## src/rtl/instr_fetch_unit_if.sv

```systemverilog
// Instruction-memory request/response bus: grant/valid handshake, one word per beat.
interface instr_fetch_unit_if #(
  parameter int unsigned XLEN = 32
) ();
  logic            imem_req;
  logic [XLEN-1:0] imem_addr;
  logic            imem_gnt;
  logic            imem_rvalid;
  logic [31:0]     imem_rdata;

  modport master (
    output imem_req,
    output imem_addr,
    input  imem_gnt,
    input  imem_rvalid,
    input  imem_rdata
  );

  modport slave (
    input  imem_req,
    input  imem_addr,
    output imem_gnt,
    output imem_rvalid,
    output imem_rdata
  );
endinterface

```

## src/rtl/instr_fetch_unit.sv

```systemverilog
// RV32 fetch front end: owns the PC, one outstanding imem request, one-deep prefetch
// through a skid entry, redirect on taken branches with squash of in-flight data.
module instr_fetch_unit #(
  parameter int unsigned     XLEN      = 32,
  parameter logic [XLEN-1:0] RESET_PC  = '0,
  parameter logic [31:0]     NOP_INSTR = 32'h0000_0013
) (
  input  logic                clk,
  input  logic                rst_n,
  instr_fetch_unit_if.master  imem,
  output logic                instr_valid,
  input  logic                instr_ready,
  output logic [31:0]         instr,
  output logic [XLEN-1:0]     pc_out,
  output logic [6:0]          op,
  output logic [2:0]          funct3,
  output logic                funct7,
  input  logic                pc_src,
  input  logic [XLEN-1:0]     pc_target,
  output logic                misalign_err
);

  typedef enum logic [1:0] {StIdle, StReq, StWait, StFull} state_e;

  state_e          state_q, state_d;
  logic [XLEN-1:0] fetch_pc_q, fetch_pc_d;
  logic [XLEN-1:0] req_pc_q, req_pc_d;
  logic            stale_q, stale_d;
  logic            out_valid_q, out_valid_d;
  logic [31:0]     out_instr_q, out_instr_d;
  logic [XLEN-1:0] out_pc_q, out_pc_d;
  logic [31:0]     skid_instr_q, skid_instr_d;
  logic [XLEN-1:0] skid_pc_q, skid_pc_d;
  logic            misalign_q, misalign_d;

  logic            accept;
  logic            redirect;
  logic            resp_ok;
  logic [XLEN-1:0] target_aligned;

  assign accept         = out_valid_q & instr_ready;
  assign redirect       = accept & pc_src;
  assign target_aligned = {pc_target[XLEN-1:2], 2'b00};
  // A response is usable only if it is not stale and not squashed by this cycle's redirect
  assign resp_ok        = (state_q == StWait) & imem.imem_rvalid & ~stale_q & ~redirect;

  // State register
  always_ff @(posedge clk or negedge rst_n) begin
    if (!rst_n) begin
      state_q <= StIdle;
    end else begin
      state_q <= state_d;
    end
  end

  // Next-state logic
  always_comb begin
    state_d = state_q;
    case (state_q)
      StIdle: state_d = StReq;
      StReq:  if (imem.imem_gnt) state_d = StWait;
      StWait: begin
        if (imem.imem_rvalid) begin
          if (resp_ok && out_valid_q && !accept) state_d = StFull;
          else                                   state_d = StReq;
        end
      end
      StFull: if (accept) state_d = StReq;
      default: state_d = StIdle;
    endcase
  end

  // Bus outputs: address is the fetch PC and only moves on grant or redirect
  always_comb begin
    imem.imem_req  = (state_q == StReq);
    imem.imem_addr = fetch_pc_q;
  end

  // Datapath next-state: PC, stale flag, output and skid registers
  always_comb begin
    fetch_pc_d   = fetch_pc_q;
    req_pc_d     = req_pc_q;
    stale_d      = stale_q;
    out_valid_d  = out_valid_q;
    out_instr_d  = out_instr_q;
    out_pc_d     = out_pc_q;
    skid_instr_d = skid_instr_q;
    skid_pc_d    = skid_pc_q;
    misalign_d   = misalign_q;

    if (state_q == StReq && imem.imem_gnt) begin
      req_pc_d   = fetch_pc_q;
      fetch_pc_d = fetch_pc_q + XLEN'(4);
    end
    if (redirect) begin
      fetch_pc_d = target_aligned;
      if (pc_target[1:0] != 2'b00) misalign_d = 1'b1;
    end

    if (state_q == StWait && imem.imem_rvalid) stale_d = 1'b0;
    // The granted or in-flight request belongs to the wrong path
    if (redirect && ((state_q == StWait && !imem.imem_rvalid) ||
                     (state_q == StReq && imem.imem_gnt))) begin
      stale_d = 1'b1;
    end

    if (accept) begin
      out_valid_d = 1'b0;
      out_instr_d = NOP_INSTR;
    end
    if (resp_ok && (!out_valid_q || accept)) begin
      out_valid_d = 1'b1;
      out_instr_d = imem.imem_rdata;
      out_pc_d    = req_pc_q;
    end else if (resp_ok) begin
      skid_instr_d = imem.imem_rdata;
      skid_pc_d    = req_pc_q;
    end else if (state_q == StFull && accept && !redirect) begin
      out_valid_d = 1'b1;
      out_instr_d = skid_instr_q;
      out_pc_d    = skid_pc_q;
    end
  end

  // Datapath registers
  always_ff @(posedge clk or negedge rst_n) begin
    if (!rst_n) begin
      fetch_pc_q   <= RESET_PC;
      req_pc_q     <= RESET_PC;
      stale_q      <= 1'b0;
      out_valid_q  <= 1'b0;
      out_instr_q  <= NOP_INSTR;
      out_pc_q     <= RESET_PC;
      skid_instr_q <= NOP_INSTR;
      skid_pc_q    <= RESET_PC;
      misalign_q   <= 1'b0;
    end else begin
      fetch_pc_q   <= fetch_pc_d;
      req_pc_q     <= req_pc_d;
      stale_q      <= stale_d;
      out_valid_q  <= out_valid_d;
      out_instr_q  <= out_instr_d;
      out_pc_q     <= out_pc_d;
      skid_instr_q <= skid_instr_d;
      skid_pc_q    <= skid_pc_d;
      misalign_q   <= misalign_d;
    end
  end

  assign instr_valid  = out_valid_q;
  assign instr        = out_instr_q;
  assign pc_out       = out_pc_q;
  assign op           = out_instr_q[6:0];
  assign funct3       = out_instr_q[14:12];
  assign funct7       = out_instr_q[30];
  assign misalign_err = misalign_q;

endmodule

```

## src/flat_wrapper.sv

```systemverilog
// flat-port wrapper written by rule: the top's interface ports become plain ports
module instr_fetch_unit_flat 
#(
  parameter int unsigned     XLEN      = 32,
  parameter logic [XLEN-1:0] RESET_PC  = '0,
  parameter logic [31:0]     NOP_INSTR = 32'h0000_0013
)
  (clk, rst_n, instr_valid, instr_ready, instr, pc_out, op, funct3, funct7, pc_src, pc_target, misalign_err, imem_imem_req, imem_imem_addr, imem_imem_gnt, imem_imem_rvalid, imem_imem_rdata);
  instr_fetch_unit_if #(.XLEN(XLEN)) imem_i ();
  input  logic clk;
  input  logic rst_n;
  output logic instr_valid;
  input  logic instr_ready;
  output logic [31:0] instr;
  output logic [XLEN-1:0] pc_out;
  output logic [6:0] op;
  output logic [2:0] funct3;
  output logic funct7;
  input  logic pc_src;
  input  logic [XLEN-1:0] pc_target;
  output logic misalign_err;
  output wire logic [$bits(imem_i.imem_req)-1:0] imem_imem_req;
  output wire logic [$bits(imem_i.imem_addr)-1:0] imem_imem_addr;
  input wire logic [$bits(imem_i.imem_gnt)-1:0] imem_imem_gnt;
  input wire logic [$bits(imem_i.imem_rvalid)-1:0] imem_imem_rvalid;
  input wire logic [$bits(imem_i.imem_rdata)-1:0] imem_imem_rdata;
  assign imem_imem_req = imem_i.imem_req;
  assign imem_imem_addr = imem_i.imem_addr;
  assign imem_i.imem_gnt = imem_imem_gnt;
  assign imem_i.imem_rvalid = imem_imem_rvalid;
  assign imem_i.imem_rdata = imem_imem_rdata;
  instr_fetch_unit #(.XLEN(XLEN), .RESET_PC(RESET_PC), .NOP_INSTR(NOP_INSTR)) u_core (.clk(clk), .rst_n(rst_n), .imem(imem_i), .instr_valid(instr_valid), .instr_ready(instr_ready), .instr(instr), .pc_out(pc_out), .op(op), .funct3(funct3), .funct7(funct7), .pc_src(pc_src), .pc_target(pc_target), .misalign_err(misalign_err));
endmodule
```

## config.mk

```make
export PLATFORM = asap7
export DESIGN_NAME = instr_fetch_unit_flat
export DESIGN_NICKNAME = d
export VERILOG_FILES = /design/src/rtl/instr_fetch_unit_if.sv /design/src/rtl/instr_fetch_unit.sv /design/src/flat_wrapper.sv
export SDC_FILE = /design/constraint.sdc
export NUM_CORES = 1
export LEC_CHECK = 0
export BUFFER_PORTS_ARGS = -buffer_cell BUFx2_ASAP7_75t_R
export CAP_MARGIN = 20
export CORE_MARGIN = 1
export CORE_UTILIZATION = 53
export CORNER = BC
export CTS_BUF_LIST = BUFx4_ASAP7_75t_R
export CTS_CLUSTER_DIAMETER = 10
export DETAILED_ROUTE_END_ITERATION = 10
export PLACE_DENSITY = 0.8
export SYNTH_ARGS = -nofsm -noshare
export SYNTH_HDL_FRONTEND = slang
export SYNTH_SLANG_ARGS = --single-unit
```

## constraint.sdc

```tcl
# times in ps, capacitances in fF
create_clock -name clk -period 233 [get_ports clk]
set_clock_uncertainty 10 [all_clocks]
set_input_delay 11.65 -clock clk [delete_from_list [all_inputs] [get_ports clk]]
set_output_delay 11.65 -clock clk [all_outputs]
set_load 5 [all_outputs]
```

### Word-level counts from Yosys, hierarchy flattened

Cells that the tools add are included.

* register bits: 197
* latch bits: 0
* memory bits (writable): 0
* memory bits (read-only): 0
* bits of input ports: 70
* word-level logic and storage cells: 70
* memories kept: 0

* add/subtract/negate cells: 1
* $mul: 0
* divide/modulo/power cells: 0
* order comparisons: 0
* eq/ne operators: 7
* shift-type cells: 0
* mux-type cells: 20
* bitwise logic cells: 8
* reduce and logical (&&, ||, !) cells: 24

Operator list (count)
* 2-to-1 mux 32 bit: 9
* adder 32 x 3 -> 32 bit (second input constant): 1
* logical AND 1 bit: 9
* 2-to-1 mux 2 bit: 4
* one-hot mux 2 bit (4 select lines): 1
* nonzero test 2 bit: 4
* 2-to-1 mux 1 bit: 6
* AND reduction 2 bit: 3
* AND 1 bit: 5
* == test 2 bit (second input constant): 2
* logical NOT 1 bit: 4
* != test 2 x 1 -> 1 bit (second input constant): 2
* != test 2 bit (second input constant): 2
* inverter 1 bit: 3
* AND reduction 3 bit: 1
* == test 2 x 1 -> 1 bit (second input constant): 1
* logical NOT 2 bit: 1
* logical OR 1 bit: 2

### Logic depth before layout (Yosys ltp)

Gate-level depths: netlist of run 1.

* depth after elaboration: 9
* mapped depth: 9
* mapped depth without buffers: 5

### Worst setup path before layout of run 1

OpenSTA, ideal clock, no wires.

* path type: reg2reg
* start point: register u_core.fetch_pc_q[2] (netlist: u_core.imem.imem_addr[2])
* end point: register u_core.fetch_pc_q[13] (netlist: u_core.imem.imem_addr[13])
* setup time: 5.2 ps
* arrival: 227.3 ps
* setup slack: -9.5 ps
* cell stages (with the launch flop): 7
* buffers on the path: 1
* cell sequence: DFFASRHQNx1 -> OR5x2 -> OR5x1 -> BUFx6f -> OR4x1 -> OA211x2 -> AO21x2

* word-level cells in the longest chain between the ends: 3

Ends and longest elaborated chain
* from (decl): RTL line instr_fetch_unit.sv:26 `logic [XLEN-1:0] fetch_pc_q, fetch_pc_d;`
* from (signal assigned): RTL line instr_fetch_unit.sv:138 `fetch_pc_q <= fetch_pc_d;`
* adder 32 x 3 -> 32 bit: RTL line instr_fetch_unit.sv:93 `fetch_pc_d = fetch_pc_q + XLEN'(4);`
* 2-to-1 mux 32 bit: RTL line instr_fetch_unit.sv:91 `if (state_q == StReq && imem.imem_gnt) begin`
* 2-to-1 mux 32 bit: RTL line instr_fetch_unit.sv:95 `if (redirect) begin`

No other way between the ends. The select of a mux whose other input is x is not followed.
A chain may end at the register's enable or synchronous reset.

### Worst setup path in the final report of run 1

* start point: register u_core.fetch_pc_q[2] (netlist: u_core.imem.imem_addr[2])
* end point: register u_core.fetch_pc_q[27] (netlist: u_core.imem.imem_addr[27])

Same word-level chain as after synthesis.

==> reports/metrics.csv, run 1 <==
stage,metric,value,unit
synth,Synth Instances,866,
die,row count,58,
cells_and_area,fin cells,1641,
job,max cap viols,0,
clocking,Root Driver,BUFx4,
timing,RSZ-0062 raised after global routing,true,
drt,WL/cell,2.020,um
cells_and_area,proportion of layout cells with a drive suffix above 1,49.25,%
cells_and_area,most frequent cells in the layout,"BUFx2, DFFASRHQNx1, TIEHIx1",
global_route,Total GRT Usage,12.58,%
clocking,Clock Path Buffers,2,
synth,asr flop ratio synth,100.0,%
die,total core area,247.8,um^2
power,VDD IR-drop max,13.42,mV
drt,drt first pass iters,4,
cells_and_area,# fillers,1083,
cells_and_area,Layout Utilization,73.79,%
worst_setup_path,WS Path Type,register to register,
drt,DR DRC count,0,
power,pwr dens,34420,nW/um^2
timing,# setup viols final,7,
global_route,pin count of the biggest net entering global routing,38,
drt,vias per inst,6.713,
synth,Mapped Area,133.3,um^2
timing,final setup margin,-7.245,ps
worst_setup_path,Setup crit start kind,register,
drt,Final ANT Viol Nets,0,
min_path,Worst Hold Class,input port to register,
die,IO Pins,180,
synth,main combinational cell family by area after synthesis,compound AO/OA/AOI/OAI gates,
die,Die X,17.86,um
timing,worst slew pin tran,184.7,ps
drt,M2 wire length,1026,um
clocking,clock-pin slew on the worst setup and hold paths,23,ps
synth,Adder-Cell Fraction of Synth Area,0,%
synth,Syn Area/Cell,0.1539,um^2
clocking,# H-tree levels,4,
worst_setup_path,"Critical Path, Cell by Cell",OR5x2 > OR5x2 > OR5x1 > XNOR2x2 > AO21x1,
timing,period utilization,103.1,%
drt,initial DRC count,296,
synth,ys flop type,DFFASRHQNx1,
die,die footprint,319.0,um^2
run_status,violations in the final reports,negative setup slack,
timing,Peak Freq,4162,MHz
worst_setup_path,Crit-path slowest cell,OR5x2,
timing,accumulated negative setup slack,-27.76,ps
cells_and_area,ant diodes,0,
clocking,total CTS buffers,17,
synth,Yosys reg bits,189,
global_route,vias in the first global route,10340,
drt,routed vias,11020,
place,gpl congestion,0.5545,
timing,"Hold Violations, Final",0,
place,Cells after DPL,1329,
clocking,Sink Count,189,
synth,sequential area share after synthesis,53.74,%
timing,min cycle time layout,240.2,ps
worst_setup_path,Worst Path Max Fanout,7,
worst_setup_path,FF-to-FF setup slack,-7,ps
worst_setup_path,Worst EP arrival,274,ps
drt,M4 WL,400,um
cells_and_area,nets@finish,1582,
run_status,status,"finished, violations left",
cells_and_area,"commonest non-fill, non-tap cell in the layout",BUFx2,
place,Detail Placement HPWL,2046,um
place,PortBufs,175,
global_route,GR Overflow Total,0,
worst_setup_path,Slowest Stage Delay on Critical Path,48,ps
cells_and_area,P&R area growth vs syn,37.14,%
drt,M3 Wirelength,1785,um
die,Chip Height,17.86,um
synth,yosys warns,1,
synth,compound-cell area share of the yosys netlist,23.12,%
global_route,global-route wire length before repair,5228,um
worst_setup_path,"Req. time, crit path",267,ps
clocking,Skew-Pair Late Insertion Delay,60,ps
die,initial core utilization,53.81,%
synth,xor/xnor cell area share of the yosys netlist,1.695,%
synth,Synth cell types,34,
timing,Slew HR,42.27,%
worst_setup_path,Critical Path End Type,register,
synth,simple-gate share of the synthesized area,13.06,%
worst_setup_path,CP dominant cell by count,OR5x2,
timing,Max Slew Vio Count,0,
clocking,CTS tree,done,
power,P_leak,91.13,nW
drt,routed wire length,3315,um
-- what timing repair did --
item | 4_1_cts | 5_1_grt
endpoints found under the setup margin | 5 | 13
resized for setup | 1 | 3
endpoints found under the hold margin | 202 | 13
hold buffers | 273 | 7
pin swaps | 1 | 9
setup buffers | 0 | 0
-- kinds of logic (layout without fill, tap and decap cells) --
kind of cell              count (synthesis)  after routing
AOI/OAI and AO/OA                       269            269
buffers and inverters                   204            672
DFF                                     189            189
and+or+nand+nor                         188            188
xor gates and xnor gates                 14             14
other                                     2            193
-- worst max-delay path: cells and delay by family (launching register included) --
kind	cells	cell delay [ps]
and+or+nand+nor	3	131
DFF	1	45
xor gates and xnor gates	1	22
AOI/OAI and AO/OA	1	13
-- flip-flops by register name, indices dropped and copies added, names as in the netlist --
| name | cells |
|---|---|
| u_core.instr | 32 |
| u_core.stale_q | 1 |
| u_core.skid_pc_q | 30 |
| u_core.instr_valid | 1 |
| u_core.skid_instr_q | 32 |
| u_core.misalign_err | 1 |
| u_core.pc_out | 30 |
| u_core.imem.imem_addr | 30 |
| u_core.state_q | 2 |
| u_core.req_pc_q | 30 |
-- cell usage after synthesis, types with 2 or more instances --
cell	number	area, um^2
AOI21x1	31	3.616
XNOR2x2	13	2.085
OR4x2	3	0.3499
OA21x2	63	6.430
OA22x2	30	4.374
AND2x2	78	6.823
AO221x1	32	4.666
OR3x4	4	0.5249
OR3x1	13	1.137
OA211x2	6	0.6998
NAND2x1	34	2.974
OR4x1	19	1.939
BUFx3	4	0.3499
INVx1	134	5.861
NOR3x1	2	0.3208
AO31x2	2	0.4666
AND3x1	8	0.6998
OR2x2	9	0.7873
NOR2x1	8	0.6998
AO21x1	60	5.249
OAI21x1	41	4.782
BUFx2	65	4.739
OR5x1	7	0.8165
DFFASRHQNx1	189	71.65
AND4x1	2	0.2041
-- final cells by class --
cell class	instances	area [um^2]	share of cell area (%)
Clock buffer	17	1.735	0.9490
Tie cell	193	8.442	4.617
Timing Repair Buffer	506	38.48	21.04
Clock inverter	15	2.756	1.507
Multi-Input combinational cell	471	50.53	27.64
Tap cell	116	3.383	1.850
Sequential cell	189	71.65	39.19
Inverter	134	5.861	3.206
-- power breakdown --
group	switching, mW	internal (mW)
Combinational	1.64	1.45
Sequential	0.410	2.07
Clock	0.485	0.230
Total	2.54	3.75
-- worst paths after layout --
kind	end	cells past startpoint	start
max	u_core.imem.imem_addr[27]	5	u_core.imem.imem_addr[2]
min	u_core.imem.imem_addr[14]	6	pc_target[14]
max reg2reg	u_core.imem.imem_addr[27]	5	u_core.imem.imem_addr[2]
min reg2reg	u_core.pc_out[12]	1	u_core.pc_out[12]
max in group asynchronous	u_core.skid_instr_q[0]	6	rst_n
min in group asynchronous	u_core.imem.imem_addr[9]	6	rst_n
-- metrics by stage --
step,setup slack (ps),hold WS [ps],power (mW),instance area [um^2]
after floorplan,-1.618,-24.14,4.657,141.7
after global placement,3.034,14.43,5.307,157.8
after detailed placement,1.006,15.93,5.342,157.8
after CTS,-1.688,-0.05247,6.246,182.2
after global routing,-9.448,0.2658,6.467,182.8
final,-7.245,1.957,6.293,182.8
-- layer usage --
metal  part of all wire [%]  global-route usage [%]
M2                       31                   27.35
M3                       54                   27.90
M4                       12                   3.287
M5                      3.1                   2.869
M6                        0                       0
M7                        0                       0
Power figures use the tool's default switching activity.
==> run 2, diff against run 1 <==
ABC_AREA = 1   (was not set)
==> reports/metrics.csv, run 2 <==
stage,metric,value,unit,change
run_status,status,"finished, violations left",,
run_status,violations in the final reports,negative setup slack,,
global_route,global-route wire length before repair,5723,um,+9.5%
clocking,Skew-Pair Late Insertion Delay,60,ps,about the same
drt,vias per inst,6.618,,-1.4%
drt,DR DRC count,0,,unchanged
drt,drt first pass iters,4,,unchanged
clocking,CTS tree,done,,
place,PortBufs,175,,unchanged
timing,final setup margin,-3.642,ps,+3.603 ps
clocking,# H-tree levels,4,,unchanged
cells_and_area,proportion of layout cells with a drive suffix above 1,36.54,%,-13 points
synth,yosys warns,1,,unchanged
worst_setup_path,WS Path Type,register to register,,
die,initial core utilization,53.84,%,about the same
synth,Synth Instances,1024,,+18%
global_route,pin count of the biggest net entering global routing,48,,+26%
global_route,Total GRT Usage,12.81,%,+0.23 points
cells_and_area,most frequent cells in the layout,"BUFx2, INVx1, DFFASRHQNx1, TIEHIx1, AO21x1",,
power,pwr dens,28790,nW/um^2,-16%
synth,top-count cell post-synth,INVx1,,
cells_and_area,Final Cell Area,197.1,um^2,+7.8%
die,Chip Height,18.65,um,+4.4%
clocking,total CTS buffers,17,,unchanged
synth,Post-synth top cells,"INVx1, DFFASRHQNx1, AO21x1",,
die,die footprint,348.0,um^2,+9.1%
worst_setup_path,Slowest Stage Delay on Critical Path,57,ps,+8 ps
drt,WL/cell,2.002,um,-0.89%
cells_and_area,# fillers,1188,,+9.7%
place,Post-DP Area,168.2,um^2,+6.6%
drt,routed vias,12140,,+10%
place,Detail Placement HPWL,2239,um,+9.4%
cells_and_area,P&R area growth vs syn,34.06,%,
timing,# setup viols final,2,,-5
timing,period utilization,101.6,%,-1.5 points
synth,"area leader, netlist",DFFASRHQNx1,,
timing,"Hold Violations, Final",0,,unchanged
synth,Synth cell types,38,,+12%
worst_setup_path,"Critical Path, Cell by Cell",NOR2x2 > NAND2x2 > AND3x2 > BUFx10 > AOI22x1 > OAI21x1 > BUFx2,,
timing,Max Slew Vio Count,0,,unchanged
synth,ys flop type,DFFASRHQNx1,,
place,gpl congestion,0.5639,,+1.7%
synth,asr flop ratio synth,100.0,%,unchanged
cells_and_area,ant diodes,0,,unchanged
global_route,vias in the first global route,11250,,+8.8%
clocking,Root Driver,BUFx4,,
worst_setup_path,Setup crit start kind,register,,
clocking,Clock Path Buffers,2,,unchanged
timing,worst slew pin tran,152.8,ps,-31.97 ps
synth,sequential area share after synthesis,48.74,%,-5.0 points
drt,initial DRC count,311,,+5.1%
worst_setup_path,Worst Path Max Fanout,32,,+25
timing,min cycle time layout,236.6,ps,-3.603 ps
synth,Mapped Area,147.0,um^2,+10%
worst_setup_path,Crit-path slowest cell,DFFASRHQNx1,,
clocking,clock-pin slew on the worst setup and hold paths,26,ps,+3 ps
die,IO Pins,180,,unchanged
min_path,Worst Hold Class,input port to register,,
power,VDD IR-drop max,17.83,mV,+33%
synth,Yosys reg bits,189,,unchanged
timing,Slew HR,52.26,%,+10 points
worst_setup_path,"Req. time, crit path",269,ps,+2 ps
synth,share of the synthesized area in the top cell type,48.74,%,-5.0 points
clocking,Sink Count,189,,unchanged
die,Die X,18.65,um,+4.4%
worst_setup_path,Worst EP arrival,272,ps,-2 ps
job,max cap viols,0,,unchanged
power,overall power,5.674,mW,-9.8%
synth,Syn Area/Cell,0.1436,um^2,-6.7%
die,row count,61,,+5.2%
cells_and_area,"commonest non-fill, non-tap cell in the layout",BUFx2,,
power,P_leak,98.34,nW,+7.9%
drt,routed wire length,3674,um,+11%
worst_setup_path,Critical Path End Type,register,,
die,total core area,273.0,um^2,+10%
timing,Peak Freq,4226,MHz,+1.5%
global_route,GR Overflow Total,0,,unchanged
drt,Final ANT Viol Nets,0,,unchanged
synth,largest cells by area after synthesis,"DFFASRHQNx1, AOI22x1, OAI21x1",,
cells_and_area,nets@finish,1770,,+12%
run 2: kinds of logic after synthesis:
group / count (synthesis) / share of synthesized area (%)
other: 2 / 0.05951
AO/OA/AOI/OAI: 302 / 23.64
AND/OR/NAND/NOR: 243 / 15.08
XOR/XNOR: 8 / 0.8728
flip-flops: 189 / 48.74
buffers and inverters: 280 / 11.60
run 2: final timing paths:
kind	startpoint	endpoint	slack, ps	depth (start not counted)
max in group asynchronous	rst_n	u_core.skid_instr_q[0]	103	6
hold / removal	imem_imem_rdata[4]	u_core.instr[4]	3	6
min in group asynchronous	rst_n	u_core.skid_pc_q[3]	11	6
setup / recovery	u_core.instr_valid	u_core.instr[20]	-4	7
hold reg to reg	u_core.pc_out[26]	u_core.pc_out[26]	28	1
setup reg to reg	u_core.instr_valid	u_core.instr[20]	-4	7
run 2: cell type report:
type                    count  area [um^2]  area share (%)
inverters                 200        8.865           4.498
clock buffers              17        1.735          0.8804
tie cells                 193        8.442           4.283
clock inverters            15        2.799           1.420
multi-input cells         553        58.47           29.67
flip-flops and latches    189        71.65           36.35
repair buffers            546        41.57           21.09
well taps                 122        3.558           1.805
run 2: per-stage QoR:
stage	worst slack (ps)	cells	TNS, ps	util (%)	hold WS, ps
after floorplan	23.29	1215	0	-	-24.14
after global placement	18.16	1473	0	61.58	15.83
after detailed placement	15.39	1473	0	61.58	16.86
after CTS	3.853	1807	0	71.31	-14.12
after global routing	-2.144	1835	-4.182	72.18	-1.217
final	-3.642	1835	-4.142	72.18	3.246
run 2: metal layers:
| layer | GRT usage [%] | routed length, um | vias to the layer above |
|---|---|---|---|
| M7 | 0 | 0 | - |
| M6 | 0 | 0 | 0 |
| M5 | 2.970 | 117 | 0 |
| M4 | 3.647 | 516 | 119 |
| M3 | 27.20 | 1898 | 1138 |
| M2 | 28.94 | 1142 | 6451 |
| M1 | - | - | 4436 |
run 2: what timing repair did:
action	in CTS	in global routing
resized for setup	0	6
setup buffers	0	2
setup endpoints to repair	0	33
hold buffers	302	26
endpoints found under the hold margin	220	17
run 2: critical path: cells and delay by family, from the launching register on:
kind	cells	cell delay, ps
AO/OA/AOI/OAI	2	25
flip-flops	1	57
buffers and inverters	2	40
AND/OR/NAND/NOR	3	69
run 2: report_power, final:
| group | internal [mW] | leakage (nW) | switching [mW] |
|---|---|---|---|
| combinational | 1.17 | 75.7 | 1.86 |
| clock | 0.229 | 2.51 | 0.489 |
| sequential | 1.63 | 20.2 | 0.297 |
| total | 3.03 | 98.3 | 2.64 |
==> run 3, diff against run 2 <==
SETUP_SLACK_MARGIN = 2.0   (was not set)
==> reports/metrics.csv, run 3 (synthesized netlist as in run 2, its figures left out) <==
stage,metric,value,unit,change
cells_and_area,most frequent cells in the layout,"BUFx2, INVx1, DFFASRHQNx1, TIEHIx1, AO21x1",,
global_route,global route hottest layer,M2,,
cells_and_area,nets@finish,1779,,+0.51%
timing,min cycle time layout,228.1,ps,-8.499 ps
drt,drt first pass iters,4,,unchanged
power,pwr dens,28820,nW/um^2,+0.11%
worst_setup_path,Critical Path End Type,register,,
die,IO Pins,180,,unchanged
drt,routed vias,12140,,-0.0082%
global_route,M3 global-route usage,27.05,%,-0.15 points
timing,"Hold Violations, Final",0,,unchanged
clocking,# H-tree levels,4,,unchanged
timing,Max Slew Vio Count,0,,unchanged
timing,worst hold slack,2.425,ps,-0.8215 ps
clocking,Sink Count,189,,unchanged
timing,worst slew pin tran,156.3,ps,+3.557 ps
clocking,total CTS buffers,17,,unchanged
place,gpl congestion,0.5639,,unchanged
drt,M3 Wirelength,1899,um,about the same
timing,period utilization,97.92,%,-3.6 points
cells_and_area,ant diodes,0,,unchanged
global_route,global-route wire length before repair,5739,um,+0.28%
global_route,M2 Use GR,28.82,%,-0.12 points
clocking,Skew-Pair Late Insertion Delay,62,ps,+2 ps
worst_setup_path,WS Path Type,register to register,,
drt,vias per inst,6.585,,-0.50%
die,initial core utilization,53.84,%,unchanged
cells_and_area,proportion of layout cells with a drive suffix above 1,36.88,%,+0.33 points
job,max cap viols,0,,unchanged
die,total core area,273.0,um^2,unchanged
min_path,Worst Hold Class,input port to register,,
drt,DR DRC count,0,,unchanged
global_route,GR Overflow Total,0,,unchanged
drt,routed wire length,3673,um,about the same
power,P_leak,98.98,nW,+0.66%
die,die footprint,348.0,um^2,unchanged
timing,RSZ-0062 raised after global routing,false,,
global_route,Total GRT Usage,12.84,%,+0.024 points
worst_setup_path,Worst Path Max Fanout,32,,unchanged
die,Chip Height,18.65,um,unchanged
timing,# setup viols final,0,,-2
drt,Final ANT Viol Nets,0,,unchanged
place,Detail Placement HPWL,2239,um,unchanged
global_route,vias in the first global route,11280,,+0.27%
drt,M2 wire length,1143,um,about the same
global_route,grt M4 use,3.738,%,+0.091 points
timing,Peak Freq,4383,MHz,+3.7%
clocking,Root Driver,BUFx4,,
cells_and_area,"commonest non-fill, non-tap cell in the layout",BUFx2,,
die,row count,61,,unchanged
clocking,clock-pin slew on the worst setup and hold paths,27,ps,about the same
power,VDD IR-drop max,17.82,mV,about the same
timing,accumulated negative setup slack,0,ps,+4.142 ps
cells_and_area,P&R area growth vs syn,34.55,%,
worst_setup_path,Setup crit start kind,register,,
cells_and_area,# fillers,1157,,-2.6%
clocking,CTS tree,done,,
worst_setup_path,Worst EP arrival,264,ps,-9 ps
clocking,Clock Path Buffers,2,,unchanged
die,Die X,18.65,um,unchanged
drt,initial DRC count,300,,-3.5%
place,PortBufs,175,,unchanged
run_status,status,"finished, final reports clean",,
drt,WL/cell,1.992,um,-0.52%
drt,M4 WL,503,um,-2.5%
worst_setup_path,"Req. time, crit path",268,ps,about the same
global_route,pin count of the biggest net entering global routing,48,,unchanged
timing,Slew HR,51.15,%,-1.1 points
[run 3: cell count changes in the layout (fill, tap and decap cells not counted), sizes merged]
cell,before,now
BUF,563,572
[run 3: stage by stage]
stage	area (um^2)	power [mW]	utilization, %	setup slack (ps)	instances
global route	197.8	5.872	72.45	1.226	1844
CTS	194.7	5.587	71.31	3.728	1807
detailed placement	168.2	4.665	61.58	15.39	1473
global placement	168.2	4.633	61.58	18.16	1473
floorplan	155.4	4.155	-	23.29	1215
finish	197.8	5.701	72.45	4.857	1844
[run 3: per-layer routing]
| layer | vias to the layer above | share of wire [%] |
|---|---|---|
| M7 | - | 0 |
| M6 | 0 | 0 |
| M5 | 0 | 3.4 |
| M2 | 6520 | 31 |
| M1 | 4454 | - |
| M4 | 123 | 14 |
| M3 | 1046 | 52 |
[run 3: power breakdown]
group          leakage (nW)  switching, mW  internal (mW)
Combinational          76.3           1.87           1.19
Sequential             20.2          0.291           1.63
Clock                  2.51          0.488          0.229
[run 3: critical path: stages (launching register included)]
cell,delay (ps)
DFFASRHQNx1,57
NOR2x2,18
NAND2x2,16
AND3x2,30
BUFx10,27
AOI22x1,13
OAI21x1,11
BUFx2,14
[run 3: what timing repair did]
action,in CTS,in global routing
endpoints found under the setup margin,0,46
setup buffers,0,11
resized for setup,0,5
hold buffers,302,26
endpoints found under the hold margin,220,16
[run 3: path summary, 6_finish.rpt]
kind                       depth (start not counted)                   endpoint  slack (ps)                from
hold / removal                                     7  u_core.imem.imem_addr[12]           2       pc_target[12]
setup reg to reg                                   7           u_core.instr[20]           5  u_core.instr_valid
hold reg to reg                                    1          u_core.pc_out[26]          28   u_core.pc_out[26]
min in group asynchronous                          6        u_core.skid_pc_q[3]          10               rst_n
max in group asynchronous                          6     u_core.skid_instr_q[0]         102               rst_n
setup / recovery                                   7           u_core.instr[20]           5  u_core.instr_valid
[run 3: area by class of cell]
type | count | area, um^2 | share of cell area [%]
clock buffers | 17 | 1.735 | 0.8771
tie cells | 193 | 8.442 | 4.268
inverters | 200 | 8.865 | 4.481
well taps | 122 | 3.558 | 1.798
repair buffers | 555 | 42.30 | 21.38
multi-input cells | 553 | 58.47 | 29.56
clock inverters | 15 | 2.799 | 1.415
flip-flops and latches | 189 | 71.65 | 36.22
